## config.mk

```make
export PLATFORM = ihp-sg13g2
export DESIGN_NAME = piece_mover
export DESIGN_NICKNAME = d
export VERILOG_FILES = /design/src/rtl/piece_mover.sv
export SDC_FILE = /design/constraint.sdc
export NUM_CORES = 1
export LEC_CHECK = 0
export BUFFER_PORTS_ARGS = -buffer_cell sg13g2_buf_2
export CORE_ASPECT_RATIO = 0.6
export CORE_MARGIN = 25
export CORE_UTILIZATION = 51
export CTS_CLUSTER_DIAMETER = 120
export DETAILED_ROUTE_END_ITERATION = 10
export PLACE_DENSITY = 0.89
export SKIP_LAST_GASP = 1
export SLEW_MARGIN = 0
export SYNTH_ARGS = -nofsm -noshare
export SYNTH_HDL_FRONTEND = slang
export SYNTH_SLANG_ARGS = --single-unit
```

## constraint.sdc

```tcl
create_clock -name Clk -period 1.04 [get_ports Clk]
set_input_delay 0 -clock Clk [delete_from_list [all_inputs] [get_ports Clk]]
set_output_delay 0 -clock Clk [all_outputs]
set_load 0.01 [all_outputs]
```

## src/rtl/piece_mover.sv

```systemverilog
// piece_mover: holds the falling piece and commits moves
// only after a 16-cycle cell-by-cell collision scan.
module piece_mover #(
  parameter int BOARD_W = 10,
  parameter int BOARD_H = 20,
  parameter int SPAWN_X = 3
) (
  input  logic              Clk,
  input  logic              Reset,
  input  logic              cmd_spawn,
  input  logic              cmd_left,
  input  logic              cmd_right,
  input  logic              cmd_down,
  input  logic              cmd_rot,
  input  logic [2:0]        spawn_type,
  output logic [2:0]        cand_type,
  output logic [1:0]        cand_rot,
  input  logic [3:0][3:0]   cand_mask,
  output logic [4:0]        q_row,
  output logic [3:0]        q_col,
  input  logic              q_occ,
  output logic [2:0]        piece_type,
  output logic [1:0]        piece_rot,
  output logic signed [5:0] piece_x,
  output logic signed [5:0] piece_y,
  output logic              piece_valid,
  output logic              busy,
  output logic              done,
  output logic              accepted,
  output logic              lock,
  output logic              game_over
);

  typedef enum logic [1:0] {
    IDLE, CHECK, RESOLVE
  } state_t;

  typedef enum logic [1:0] {
    OP_SPAWN, OP_DOWN, OP_MOVE
  } op_t;

  localparam logic signed [5:0] W6 = 6'(BOARD_W);
  localparam logic signed [5:0] H6 = 6'(BOARD_H);
  localparam logic signed [5:0] SX = 6'(SPAWN_X);

  state_t            state_q, state_d;
  op_t               op_q, op_d;
  logic [3:0]        k_q, k_d;
  logic              coll_q, coll_d;
  logic [2:0]        ctype_q, ctype_d;
  logic [1:0]        crot_q, crot_d;
  logic signed [5:0] cx_q, cx_d;
  logic signed [5:0] cy_q, cy_d;
  logic [2:0]        ptype_q, ptype_d;
  logic [1:0]        prot_q, prot_d;
  logic signed [5:0] px_q, px_d;
  logic signed [5:0] py_q, py_d;
  logic              pval_q, pval_d;

  logic [1:0]        r, c;
  logic signed [5:0] row, col;
  logic              mbit, oob, hit;
  logic [1:0]        rot_nx;
  logic              s_spawn, s_down, s_rot;
  logic              s_left, s_right;

  // Next rotation wraps at 1, 2 or 4 states by shape
  always_comb begin
    rot_nx = prot_q + 2'd1;
    unique case (ptype_q)
      3'd1:                rot_nx = 2'd0;
      3'd0, 3'd5, 3'd6:    rot_nx = {1'b0, ~prot_q[0]};
      default:             rot_nx = prot_q + 2'd1;
    endcase
  end

  // Current cell of the scan and its collision test
  always_comb begin
    r    = k_q[3:2];
    c    = k_q[1:0];
    row  = cy_q + $signed({4'b0, r});
    col  = cx_q + $signed({4'b0, c});
    mbit = cand_mask[r][2'd3 - c];
    oob  = (col < 6'sd0) || (col >= W6) ||
           (row < 6'sd0) || (row >= H6);
    hit  = mbit && (oob || q_occ);
  end

  // Command priority, non-spawn needs a live piece
  always_comb begin
    s_spawn = cmd_spawn;
    s_down  = !cmd_spawn && pval_q && cmd_down;
    s_rot   = !cmd_spawn && pval_q && !cmd_down
              && cmd_rot;
    s_left  = !cmd_spawn && pval_q && !cmd_down
              && !cmd_rot && cmd_left;
    s_right = !cmd_spawn && pval_q && !cmd_down
              && !cmd_rot && !cmd_left && cmd_right;
  end

  // Next-state logic for the scan FSM and piece state
  always_comb begin
    state_d = state_q;
    op_d    = op_q;
    k_d     = k_q;
    coll_d  = coll_q;
    ctype_d = ctype_q;
    crot_d  = crot_q;
    cx_d    = cx_q;
    cy_d    = cy_q;
    ptype_d = ptype_q;
    prot_d  = prot_q;
    px_d    = px_q;
    py_d    = py_q;
    pval_d  = pval_q;
    unique case (state_q)
      IDLE: begin
        if (s_spawn || s_down || s_rot ||
            s_left || s_right) begin
          state_d = CHECK;
          k_d     = 4'd0;
          coll_d  = 1'b0;
          op_d    = OP_MOVE;
          ctype_d = ptype_q;
          crot_d  = prot_q;
          cx_d    = px_q;
          cy_d    = py_q;
        end
        unique case (1'b1)
          s_spawn: begin
            op_d    = OP_SPAWN;
            ctype_d = (spawn_type == 3'd7) ?
                      3'd0 : spawn_type;
            crot_d  = 2'd0;
            cx_d    = SX;
            cy_d    = 6'sd0;
          end
          s_down: begin
            op_d = OP_DOWN;
            cy_d = py_q + 6'sd1;
          end
          s_rot:   crot_d = rot_nx;
          s_left:  cx_d = px_q - 6'sd1;
          s_right: cx_d = px_q + 6'sd1;
          default: ;
        endcase
      end
      CHECK: begin
        coll_d = coll_q || hit;
        k_d    = k_q + 4'd1;
        if (k_q == 4'd15) state_d = RESOLVE;
      end
      RESOLVE: begin
        state_d = IDLE;
        if (!coll_q) begin
          ptype_d = ctype_q;
          prot_d  = crot_q;
          px_d    = cx_q;
          py_d    = cy_q;
          if (op_q == OP_SPAWN) pval_d = 1'b1;
        end else if (op_q == OP_SPAWN) begin
          pval_d = 1'b0;
        end
      end
      default: state_d = IDLE;
    endcase
  end

  // State registers with synchronous reset
  always_ff @(posedge Clk) begin
    if (Reset) begin
      state_q <= IDLE;
      op_q    <= OP_SPAWN;
      k_q     <= '0;
      coll_q  <= 1'b0;
      ctype_q <= '0;
      crot_q  <= '0;
      cx_q    <= '0;
      cy_q    <= '0;
      ptype_q <= '0;
      prot_q  <= '0;
      px_q    <= '0;
      py_q    <= '0;
      pval_q  <= 1'b0;
    end else begin
      state_q <= state_d;
      op_q    <= op_d;
      k_q     <= k_d;
      coll_q  <= coll_d;
      ctype_q <= ctype_d;
      crot_q  <= crot_d;
      cx_q    <= cx_d;
      cy_q    <= cy_d;
      ptype_q <= ptype_d;
      prot_q  <= prot_d;
      px_q    <= px_d;
      py_q    <= py_d;
      pval_q  <= pval_d;
    end
  end

  // Outputs decoded from registered state
  always_comb begin
    cand_type   = ctype_q;
    cand_rot    = crot_q;
    q_row       = (state_q == CHECK) ? row[4:0] : 5'd0;
    q_col       = (state_q == CHECK) ? col[3:0] : 4'd0;
    piece_type  = ptype_q;
    piece_rot   = prot_q;
    piece_x     = px_q;
    piece_y     = py_q;
    piece_valid = pval_q;
    busy        = (state_q != IDLE);
    done        = (state_q == RESOLVE);
    accepted    = done && !coll_q;
    lock        = done && coll_q && (op_q == OP_DOWN);
    game_over   = done && coll_q && (op_q == OP_SPAWN);
  end

endmodule

```

---- After elaboration in Yosys (flattened, before gate mapping) ----
Index checks and enable logic that the tools add are counted.
word-level totals
  bits in registers ....................... 44
  input bits .............................. 27
  output and inout port bits .............. 37
  logic and storage cells ................. 112
operators by class
  add/subtract/negate cells ............... 8
  $lt $le $gt $ge ......................... 6
  eq/ne operators ......................... 10
  multiplexer cells ....................... 28
  bitwise operators ....................... 2
  reductions and logical operators ........ 45
operators by type and width
  kind                 count
  $pmux 6 s3           1
  $pmux 2 s2           4
  $reduce_and 2->1     8
  $logic_and 1x1->1    13
  $add 6x2->6 const B  2
  $add 6x3->6          2
  $lt 6x1->1 const B   2
  $mux 4               3
  $mux 6               2
  $pmux 6 s2           1
  $eq 3x3->1 const B   3
  $logic_or 1x1->1     9
  $mux 3               3
  $bmux 4 s2           1
  $mux 2               4
  $pmux 4 s2           1
  $ge 6x5->1 const B   1
  $ge 6x6->1 const B   1
  $lt 2x3->1 const B   2
  $reduce_bool 2->1    3
  $reduce_bool 3->1    2
  $sub 6x2->6 const B  1
  $logic_not 1->1      5
  $mux 1               5
  16 further kinds     20

---- Depth between registers and ports, before layout ----
Gate-level depths: netlist of the first run.
  depth after elaboration ................. 9
  gate-level depth with buffers ........... 8
  gate-level depth less buffers ........... 7

---- Worst setup path before layout of the first run ----
Ideal clock, no wire load.
  path type ............................... register to register
  start point ............................. reg pval_q, in the netlist piece_valid
  end point ............................... reg cx_q[1]
  arrival time ............................ 951 ps
  required time ........................... 915 ps
  setup slack ............................. -36 ps
  stages on the path, launching flop included .. 7
  path buffers ............................ 0
  cell sequence ........................... dfrbpq_1 -> nand2b_2 -> or3_1 -> xor2_1 -> and2_1 -> nor4_1 -> nor3_1
between the ends
  cells in the longest elaborated chain, start to end .. 8
  elaborated cells on any way between the ends .. 15
  classes of those cells .................. mux (1); reduce/logical (14)
ends and longest elaborated chain
  what                                                    line     source
  start, declared                                         58       logic pval_q, pval_d;
  start signal, assigned                                  198      pval_q <= pval_d;
  $logic_and 1x1->1 (*)                                   --
  $logic_and 1x1->1 (on tied branches)                    --
  $logic_or 1x1->1 (tied with other cells) (2 in series)  118      if (s_spawn || s_down || s_rot ||
  $logic_or 1x1->1 or $logic_and 1x1->1 (tied branches)   118, 98
  $logic_or 1x1->1                                        119      s_left || s_right) begin
  $reduce_bool 4->1 (no line)                             --
  $reduce_and 2->1 (no line)                              --
  end signal, assigned                                    178      cx_q <= '0;
  end signal, assigned                                    192      cx_q <= cx_d;
  end, declared                                           52       logic signed [5:0] cx_q, cx_d;
Mark *: on every way between the ends. The rest lies on a longest branch, timed or not.
A chain may end at the register's enable or synchronous reset.

---- Worst setup path in the final report of the first run ----
  start point ............................. reg pval_q, in the netlist piece_valid
  end point ............................... reg op_q[0]
between the ends
  cells in the longest elaborated chain, start to end .. 8
  elaborated cells on any way between the ends .. 15
  classes of those cells .................. mux (1); reduce/logical (14)
ends and longest elaborated chain
  what                                                    line     source
  $logic_and 1x1->1 (*)                                   --
  $logic_and 1x1->1 (on tied branches)                    --
  $logic_or 1x1->1 (tied with other cells) (2 in series)  118
  $logic_or 1x1->1 or $logic_and 1x1->1 (tied branches)   118, 98
  $logic_or 1x1->1                                        119
  $reduce_bool 3->1 (no line)                             --
  $reduce_and 2->1 (no line)                              --
  end signal, assigned                                    187      op_q <= op_d;
  end, declared                                           47       op_t op_q, op_d;
Marks and branches as above.

==> results.ini, run 1 <==
[sta]
clock_skew_ns = 0.005167
fmax_ghz = 0.9139
relSlewSlack = 0.8894
setup-violations-final = 12
rsz0062_at_grt = yes
final.setup.tns_ns = -0.2973
drv_fanout = 0
fin_crit_sh = 1.052
tightest_slew_ns = 0.2773
slew_viol_final = 0
period_needed_ns = 1.094
hold_viol_final = 0
timing.final.ws_setup_ns = -0.05422

[clocking]
cts_max_path_buffers = 2
clock_latency_ns = 0.23
clk_pin_slew_ns = 0.05
cts_buffers = 9
cts_root_buffer = buf_4
cts_num_sinks = 44
h-tree-depth = 3
cts_tree = done

[route]
drc_errors = 0
drt-pass1-iter-count = 4
routed_wl_mm = 12.63
avgViaCountPerCell = 5.691
detail_route.iter0.violations = 200
vias = 3022
ant_nets = 0
avgRoutedWirePerCell_um = 23.79

[synthesis]
synthesis.area_um2 = 5178
netlist_instances = 357
synth_xor_area_frac = 0.06167
synth_sequential_area_ratio = 0.4163
synthSimpleGateAreaFrac = 0.2796
synth_compound_area_frac = 0.1625
ys.flop_type = dfrbpq_1
syn_area_per_cell_um2 = 14.51
synthMuxAreaShare = 0.01402
synth_seq_cells = 44
synth_cell_types = 35
synth_comb_area_leader = simple AND/OR/NAND/NOR gates
yosysWarnings = 1

[cells_and_area]
drive_gt1_frac = 0.2542
n_antenna_cell = 0
final_common_cell = buf_2
syn2layout_area_growth_pct = 31.46
instances_no_fill = 531
fillers = 484
layout_common_cells = buf_2 (82), nand2_1 (49), buf_1 (49)
regArea_um2 = 2170
multiInputGateArea_um2 = 2796
final_area_um2 = 6808
final_nets = 553

[floorplan]
dieArea_um2 = 23060
initial_utilization = 0.5285
die_y_um = 128.1
fp.dieW_um = 180.1
ios = 64
rows = 20
core_um2 = 9798
tapCellCount = 0

[status]
status = finished with violations
violations = negative setup slack

[global_routing]
grt_pass1_wl_mm = 19.63
grt_overflow = 0
grt_use_total = 0.07333
grt_max_degree = 9
antenna_found_initial = 0
grt_pass1_vias = 2958

[setup_path]
slowest_delay_ns = 0.20
worst_setup_path_start_kind = flop
worst-path-buf-inv = 4
criticalPathCategory = reg -> reg
slowest_stage = dfrbpq_2
critPathTopFamily = buffers and inverters
worstPathRequired_ns = 1.15
r2r-start = piece_valid
r2r_slack_ns = -0.05
crit_path_max_fanout = 7
startpoint = piece_valid
end_kind = flop
cp_cell_sequence = buf_1, buf_8, a21oi_2, buf_2, nor2_2, buf_8, nand3_1, a21oi_2
cp_data_arrival_time_ns = 1.20

[flow_run]
cap_violations = 0

[power]
leakagePower_nw = 224.9
vdd_drop_max_v = 0.01542
pwr_density_cell_nw_per_um2 = 510.1

[place]
hpwl_mm = 9.874
portBuffers = 63
globalplace.congestion = 0.5721
placement.cell_area_um2 = 6276
place_inst = 494

[hold_path]
min_from = cmd_down
hp-class = in -> reg

[cell type report]
| type | instances | area share |
|---|---|---|
| repair buffers | 136 | 0.1850 |
| flip-flops and latches | 44 | 0.3188 |
| multi-input cells | 276 | 0.4107 |
| clock buffers | 12 | 0.02239 |
| inverters | 15 | 0.01306 |
| tie cells | 44 | 0.04691 |
| clock inverters | 4 | 0.003198 |
[synthesized netlist by cell type (2+ instances only)]
cell | instances | area [um2]
a21o_1 | 7 | 88.91
a21oi_1 | 45 | 408.2
a21oi_2 | 2 | 29.03
a221oi_1 | 4 | 58.06
a22oi_1 | 12 | 130.2
and2_1 | 4 | 36.29
and3_1 | 2 | 25.40
buf_1 | 10 | 72.58
buf_2 | 5 | 45.36
buf_8 | 5 | 117.9
dfrbpq_1 | 44 | 2156
inv_1 | 14 | 76.20
mux2_1 | 4 | 72.58
nand2_1 | 51 | 370.1
nand2b_1 | 10 | 90.72
nand3_1 | 10 | 90.72
nand3b_1 | 4 | 50.80
nand4_1 | 3 | 32.66
nor2_1 | 32 | 232.2
nor2b_1 | 9 | 81.65
nor3_1 | 19 | 172.4
nor3_2 | 2 | 32.66
nor4_1 | 7 | 76.20
o21ai_1 | 14 | 127.0
or2_1 | 3 | 27.22
or3_1 | 5 | 63.50
or4_1 | 2 | 29.03
xnor2_1 | 16 | 232.2
xor2_1 | 6 | 87.09
[routing by layer]
layer	routed length, um	up-vias	track usage
Metal1	-	1566	-
Metal4	501	3	0.001204
Metal2	6524	1360	0.1868
Metal5	29	-	0
Metal3	5574	93	0.1153
[tightest hold or removal path, delay by kind of cell]
kind | cells | cell delay [ns]
AND/OR/NAND/NOR | 1 | 0.06
AO/OA/AOI/OAI | 1 | 0.06
buffers and inverters | 1 | 0.10
[state kept, by name, indices dropped and copies added, names as in the netlist]
register	flops
piece_valid	1
k_q	4
piece_x	6
cand_type	3
cy_q	6
cx_q	6
cand_rot	2
op_q	2
piece_y	6
coll_q	1
piece_type	3
piece_rot	2
state_q	2
[through the flow]
stage / setup slack [ns] / hold WS [ns] / total power [mW] / util
after floorplan: 0.001055 / 0.1139 / 2.573 / -
after global placement: -0.01961 / 0.1798 / 2.678 / 0.6406
after detailed placement: -0.05834 / 0.1868 / 2.691 / 0.6406
after CTS: -0.04532 / 0.005052 / 3.456 / 0.6733
after global routing: -0.1498 / 0.006113 / 3.590 / 0.6948
final: -0.05422 / 0.02111 / 3.473 / 0.6948
[report_power, final]
group,internal (mW),switching [mW]
Clock,0.362,0.407
Combinational,0.155,0.188
Sequential,2.33,0.0289
[cell families after synthesis]
family	Yosys count
compound gates	84
xor+xnor	22
buf+inv	36
flops	44
mux	4
other cells	1
simple gates	166
[final timing paths]
path | end | cells after the start
worst min-delay path | op_q[0] | 3
worst max register to register | op_q[0] | 8
worst min register to register | piece_type[0] | 2
worst max-delay path | op_q[0] | 8
[timing repair]
item,CTS,global route
pin swaps,7,18
setup buffers,8,12
hold buffers,1,0
hold endpoints to repair,4,0
gates resized for setup,22,26
endpoints found under the setup margin,23,35
Note: power is estimated with default switching activity, not from simulation.
==> run 2, diff against run 1 <==
--- a/config.mk
+++ b/config.mk
@@ -5,13 +5,14 @@
 export SDC_FILE = /design/constraint.sdc
 export NUM_CORES = 1
 export LEC_CHECK = 0
+export ABC_AREA = 1
 export BUFFER_PORTS_ARGS = -buffer_cell sg13g2_buf_2
 export CORE_ASPECT_RATIO = 0.6
 export CORE_MARGIN = 25
-export CORE_UTILIZATION = 51
+export CORE_UTILIZATION = 50
 export CTS_CLUSTER_DIAMETER = 120
 export DETAILED_ROUTE_END_ITERATION = 10
-export PLACE_DENSITY = 0.89
+export PLACE_DENSITY = 0.82
 export SKIP_LAST_GASP = 1
 export SLEW_MARGIN = 0
 export SYNTH_ARGS = -nofsm -noshare
==> results.ini, run 2 <==
[status]
status = finished with violations  ; unchanged
violations = negative setup slack  ; unchanged

[synthesis]
yosysTopAreaCellShare = 0.4440  ; was 0.4163
synth_seq_cells = 44  ; unchanged
netlist_instances = 365  ; was 357
yosys-top-cells-count = o21ai_1 (61), inv_1 (57), nand2_1 (48)  ; was nand2_1 (51), a21oi_1 (45), dfrbpq_1 (44)
synth_area_leaders = dfrbpq_1 (44%), o21ai_1 (11%), a21oi_1 (8.8%)  ; was dfrbpq_1 (42%), a21oi_1 (7.9%), nand2_1 (7.1%)
synthesis.area_um2 = 4855  ; was 5178 um2
synth_top_area_cell = dfrbpq_1  ; unchanged
yosysMostFrequentCell = o21ai_1  ; was nand2_1
yosysWarnings = 1  ; unchanged
synth_cell_types = 29  ; was 35
ys.flop_type = dfrbpq_1  ; unchanged
syn_area_per_cell_um2 = 13.30  ; was 14.51 um2
synth_sequential_area_ratio = 0.4440  ; was 0.4163

[sta]
rsz0062_at_grt = yes  ; unchanged
timing.final.ws_setup_ns = -0.3102  ; was -0.05422 ns
setup-violations-final = 30  ; was 12
fmax_ghz = 0.7406  ; was 0.9139 GHz
drv_fanout = 0  ; unchanged
hold_viol_final = 0  ; unchanged
slew_viol_final = 0  ; unchanged
final.setup.tns_ns = -6.957  ; was -0.2973 ns
period_needed_ns = 1.350  ; was 1.094 ns
tightest_slew_ns = 0.2237  ; was 0.2773 ns
clock_skew_ns = 0.01143  ; was 0.005167 ns
fin_crit_sh = 1.298  ; was 1.052
relSlewSlack = 0.9108  ; was 0.8894

[setup_path]
criticalPathCategory = reg -> reg  ; unchanged
r2r_end = k_q[3]  ; was op_q[0]
worstPathRequired_ns = 1.12  ; was 1.15 ns
r2r_slack_ns = -0.31  ; was -0.05 ns
rr_worst_depth = 12  ; was 8
worst_setup_path_start_kind = flop  ; unchanged
cp-endpoint = k_q[3]  ; was op_q[0]
end_kind = flop  ; unchanged
crit_path_max_fanout = 6  ; was 7
r2r-start = piece_valid  ; unchanged
cp_data_arrival_time_ns = 1.43  ; was 1.20 ns
startpoint = piece_valid  ; unchanged

[power]
leakagePower_nw = 177.3  ; was 224.9 nW
power_mw = 3.908  ; was 3.473 mW
vdd_drop_max_v = 0.009004  ; was 0.01542 V
pwr_density_cell_nw_per_um2 = 557.3  ; was 510.1 nW/um2

[floorplan]
core_um2 = 9101  ; was 9798 um2
die_y_um = 126.3  ; was 128.1 um
dieArea_um2 = 22390  ; was 23060 um2
rows = 19  ; was 20
tapCellCount = 0  ; unchanged
fp.dieW_um = 177.2  ; was 180.1 um
initial_utilization = 0.5335  ; was 0.5285
ios = 64  ; unchanged

[route]
wl_metal2_mm = 6.913  ; was 6.524 mm
drt-pass1-iter-count = 4  ; unchanged
routed_wl_mm = 13.42  ; was 12.63 mm
wl_metal4_um = 609  ; was 501 um
vias = 3182  ; was 3022
avgRoutedWirePerCell_um = 22.86  ; was 23.79 um
avgViaCountPerCell = 5.421  ; was 5.691
drc_errors = 0  ; unchanged
ant_nets = 0  ; unchanged
wl_metal3_mm = 5.879  ; was 5.574 mm
detail_route.iter0.violations = 173  ; was 200

[place]
portBuffers = 63  ; unchanged
globalplace.congestion = 0.4982  ; was 0.5721
hpwl_mm = 10.30  ; was 9.874 mm
place_inst = 548  ; was 494

[flow_run]
cap_violations = 0  ; unchanged

[cells_and_area]
final_common_cell = buf_1  ; was buf_2
layout_common_cells = buf_1 (90), buf_2 (76), o21ai_1 (61)  ; was buf_2 (82), nand2_1 (49), buf_1 (49)
final_nets = 609  ; was 553
instances_no_fill = 587  ; was 531
syn2layout_area_growth_pct = 44.43  ; was 31.46%
n_antenna_cell = 0  ; unchanged
drive_gt1_frac = 0.2896  ; was 0.2542

[global_routing]
grt_max_degree = 9  ; unchanged
grt_overflow = 0  ; unchanged
grt_pass1_vias = 3122  ; was 2958
grt_pass1_wl_mm = 19.94  ; was 19.63 mm
grt_use_total = 0.07789  ; was 0.07333
antenna_found_initial = 0  ; unchanged

[clocking]
cts_tree = done  ; unchanged
cts_buffers = 9  ; unchanged
cts_root_buffer = buf_4  ; unchanged
h-tree-depth = 3  ; unchanged
cts_max_path_buffers = 2  ; unchanged
clk_pin_slew_ns = 0.05  ; about the same
cts_num_sinks = 44  ; unchanged
clock_latency_ns = 0.24  ; was 0.23 ns

[hold_path]
hp-class = in -> reg  ; unchanged

run 2: how the worst min path moves through the flow:
stage	from	to	cells after the start	slack [ns]
6_report	spawn_type[2]	cand_type[2]	5	0.06
5_1_grt	spawn_type[0]	cand_type[0]	5	0.06
4_1_cts	spawn_type[0]	cand_type[0]	5	0.05
3_5_place_dp	Reset	state_q[0]	2	0.18
3_3_place_gp	Reset	state_q[0]	2	0.16
2_1_floorplan	cmd_spawn	op_q[1]	3	0.14
run 2: final cells by class:
type	count	area, um2
Multi-Input combinational cell	249	2493
Sequential cell	44	2166
Fill cell	391	2088
Timing Repair Buffer	172	1490
Inverter	62	370.1
Tie cell	44	319.3
Clock buffer	12	152.4
Clock inverter	4	21.77
run 2: through the flow:
stage | hold slack [ns] | util | setup WS, ns | cell area (um2)
4_1_cts | 0.04996 | 0.7514 | -0.1938 | 6838
3_5_place_dp | 0.1760 | 0.6994 | -0.2101 | 6365
6_report | 0.06029 | 0.7705 | -0.3102 | 7013
2_1_floorplan | 0.1387 | - | -0.1655 | 5200
3_3_place_gp | 0.1610 | 0.6994 | -0.1433 | 6365
5_1_grt | 0.05765 | 0.7705 | -0.3819 | 7013
run 2: layer usage:
| layer | vias up | GRT usage | part of all wire |
|---|---|---|---|
| Metal1 | 1634 | - | - |
| Metal2 | 1418 | 0.1894 | 0.52 |
| Metal3 | 128 | 0.1287 | 0.44 |
| Metal4 | 2 | 0.0002015 | 0.045 |
| Metal5 | - | 0 | 0.0012 |
run 2: kinds of logic after synthesis:
logic type                Yosys count  synth area share
and+or+nand+nor                   118            0.1992
DFF                                44            0.4440
buffers and inverters              71           0.08782
AOI/OAI and AO/OA                 119            0.2309
other                               1          0.001495
muxes                               1          0.003737
xor gates and xnor gates           11           0.03289
run 2: power by group:
part           total, mW  switching (mW)  internal, mW
Clock              0.770           0.408         0.362
Combinational      0.672           0.394         0.278
Sequential          2.47          0.0527          2.41
run 2: critical path, stage by stage (launching register included):
cell	delay, ns
dfrbpq_2	0.20
inv_4	0.03
nor2_2	0.03
nand3_1	0.07
buf_1	0.09
a21oi_2	0.04
inv_2	0.04
nand3_1	0.14
buf_2	0.12
a21oi_2	0.11
inv_4	0.06
buf_1	0.07
a221oi_1	0.19
run 2: what timing repair did:
| item | in CTS | in global routing |
|---|---|---|
| hold buffers | 1 | 0 |
| setup buffers | 19 | 10 |
| endpoints found under the setup margin | 32 | 43 |
| resized for setup | 39 | 32 |
| endpoints found under the hold margin | 4 | 0 |
| pin swaps | 19 | 20 |
==> run 3, diff against run 2 <==
--- a/config.mk
+++ b/config.mk
@@ -5,11 +5,10 @@
 export SDC_FILE = /design/constraint.sdc
 export NUM_CORES = 1
 export LEC_CHECK = 0
-export ABC_AREA = 1
 export BUFFER_PORTS_ARGS = -buffer_cell sg13g2_buf_2
-export CORE_ASPECT_RATIO = 0.6
+export CORE_ASPECT_RATIO = 0.9
 export CORE_MARGIN = 25
-export CORE_UTILIZATION = 50
+export CORE_UTILIZATION = 51
 export CTS_CLUSTER_DIAMETER = 120
 export DETAILED_ROUTE_END_ITERATION = 10
 export PLACE_DENSITY = 0.82
==> results.ini, run 3 (same netlist as run 1, synthesis figures left out) <==
[floorplan]
tapCellCount = 0  ; unchanged
ios = 64  ; unchanged
fp.dieW_um = 156.2  ; was 177.2 um
initial_utilization = 0.5405  ; was 0.5335
core_um2 = 9580  ; was 9101 um2
rows = 24  ; was 19
die_y_um = 145.6  ; was 126.3 um
dieArea_um2 = 22740  ; was 22390 um2

[place]
hpwl_mm = 9.499  ; was 10.30 mm
portBuffers = 63  ; unchanged
place_inst = 499  ; was 548
globalplace.congestion = 0.5213  ; was 0.4982

[setup_path]
slowest_stage = dfrbpq_2  ; unchanged
criticalPathCategory = reg -> out  ; was reg -> reg
end_kind = output port  ; was flop
worstPathRequired_ns = 1.04  ; was 1.12 ns
cp_cell_sequence = nand3_1, a21oi_2, and3_1, buf_1, xnor2_1, nor2_2, buf_2  ; was inv_4, nor2_2, nand3_1, buf_1, a21oi_2, inv_2, nand3_1, buf_2, a21oi_2, inv_4, buf_1, a221oi_1
worst-path-buf-inv = 2  ; was 6
worst_setup_path_start_kind = flop  ; unchanged
cp_data_arrival_time_ns = 1.08  ; was 1.43 ns
crit_path_max_fanout = 4  ; was 6
critPathTopFamily = simple AND/OR/NAND/NOR gates  ; was buffers and inverters
slowest_delay_ns = 0.20  ; about the same

[sta]
hold_viol_final = 0  ; unchanged
clock_skew_ns = 0.01128  ; was 0.01143 ns
rsz0062_at_grt = yes  ; unchanged
slew_viol_final = 0  ; unchanged
relSlewSlack = 0.9167  ; was 0.9108
drv_fanout = 0  ; unchanged
tightest_slew_ns = 0.2088  ; was 0.2237 ns
final.setup.tns_ns = -0.1250  ; was -6.957 ns
fmax_ghz = 0.9230  ; was 0.7406 GHz
timing.final.ws_setup_ns = -0.04337  ; was -0.3102 ns
period_needed_ns = 1.083  ; was 1.350 ns
fin_crit_sh = 1.042  ; was 1.298
setup-violations-final = 6  ; was 30

[power]
pwr-share-clk = 0.228  ; was 0.197
sw_frac_of_total = 0.1848  ; was 0.2188
leakagePower_nw = 203.4  ; was 177.3 nW
vdd_drop_max_v = 0.005292  ; was 0.009004 V
p_seq_frac = 0.677  ; was 0.631
p_int_mw = 2.838  ; was 3.053 mW
p_comb_frac = 0.096  ; was 0.172
pwr_density_cell_nw_per_um2 = 511.2  ; was 557.3 nW/um2
switchingPower_uw = 643.4  ; was 855.1 uW

[clocking]
clk_pin_slew_ns = 0.05  ; about the same
cts_buffers = 9  ; unchanged
clock_latency_ns = 0.24  ; about the same
cts_root_buffer = buf_4  ; unchanged
cts_num_sinks = 44  ; unchanged
cts_max_path_buffers = 2  ; unchanged
h-tree-depth = 3  ; unchanged
cts_tree = done  ; unchanged

[cells_and_area]
n_antenna_cell = 0  ; unchanged
syn2layout_area_growth_pct = 31.53  ; was 44.43%
drive_gt1_frac = 0.2486  ; was 0.2896
instances_no_fill = 535  ; was 587
fillers = 487  ; was 391
layout_common_cells = buf_2 (77), buf_1 (57), nand2_1 (50)  ; was buf_1 (90), buf_2 (76), o21ai_1 (61)
final_nets = 557  ; was 609
final_common_cell = buf_2  ; was buf_1

[route]
routed_wl_mm = 12.21  ; was 13.42 mm
detail_route.iter0.violations = 254  ; was 173
avgRoutedWirePerCell_um = 22.83  ; was 22.86 um
avgViaCountPerCell = 5.495  ; was 5.421
vias = 2940  ; was 3182
drc_errors = 0  ; unchanged
drt-pass1-iter-count = 4  ; unchanged
ant_nets = 0  ; unchanged

[global_routing]
grt_use_total = 0.07191  ; was 0.07789
antenna_found_initial = 0  ; unchanged
grt_pass1_wl_mm = 18.58  ; was 19.94 mm
grt_overflow = 0  ; unchanged
grt_max_degree = 9  ; unchanged
grt_pass1_vias = 2884  ; was 3122

[status]
status = finished with violations  ; unchanged
violations = negative setup slack  ; unchanged

[hold_path]
hp-class = in -> reg  ; unchanged

[flow_run]
cap_violations = 0  ; unchanged

## run 3: cell type report
type	instances	area (um2)	area share
clock inverter	4	21.77	0.003197
clock buffer	12	152.4	0.02238
tie	44	319.3	0.04688
timing repair buffer	140	1232	0.1809
inverter	15	88.91	0.01305
multi-input combinational	276	2827	0.4150
sequential	44	2170	0.3186
## run 3: worst paths after layout
kind	startpoint	endpoint	slack, ns	cells after the start
worst min register to register	cand_type[1]	piece_type[1]	0.31	2
worst max register to register	piece_valid	cx_q[4]	-0.02	7
worst min-delay path	spawn_type[2]	cand_type[2]	0.04	5
worst max-delay path	cy_q[0]	q_row[4]	-0.04	7
## run 3: power groups by stage
| stage | Combinational [mW] | Clock, mW | Sequential (mW) |
|---|---|---|---|
| final | 0.333 | 0.793 | 2.36 |
| after global routing | 0.367 | 0.883 | 2.36 |
| after CTS | 0.308 | 0.804 | 2.35 |
| after detailed placement | 0.296 | 0 | 2.38 |
| after global placement | 0.287 | 0 | 2.38 |
| after floorplan | 0.192 | 0 | 2.38 |
## run 3: routing by layer
layer | global-route usage | share of wire | wire (um)
Metal4 | 0 | 0.037 | 451
Metal5 | 0 | 0.0016 | 19
Metal2 | 0.1880 | 0.56 | 6790
Metal3 | 0.1078 | 0.41 | 4951
## run 3: what timing repair did
item                                    CTS  global route
endpoints found under the setup margin   15            38
hold endpoints to repair                  3             0
hold buffers                              1             0
gates resized for setup                  16            31
pin swaps                                 7            19
setup buffers                             8            11
## run 3: metrics by stage
step | power, mW | setup slack (ns) | instance area (um2) | util | hold WS, ns
after floorplan | 2.573 | 0.001055 | 5492 | - | 0.1139
after global placement | 2.670 | -0.005063 | 6267 | 0.6542 | 0.1964
after detailed placement | 2.680 | -0.1062 | 6267 | 0.6542 | 0.1872
after CTS | 3.466 | -0.07227 | 6577 | 0.6866 | 0.02716
after global routing | 3.607 | -0.1293 | 6811 | 0.7110 | 0.02457
final | 3.482 | -0.04337 | 6811 | 0.7110 | 0.03951
## run 3: tightest hold or removal path, cell delays in order
cell,delay [ns]
buf_2,0.07
nand3_1,0.04
a21oi_1,0.06
a21oi_1,0.04
nor2_1,0.03
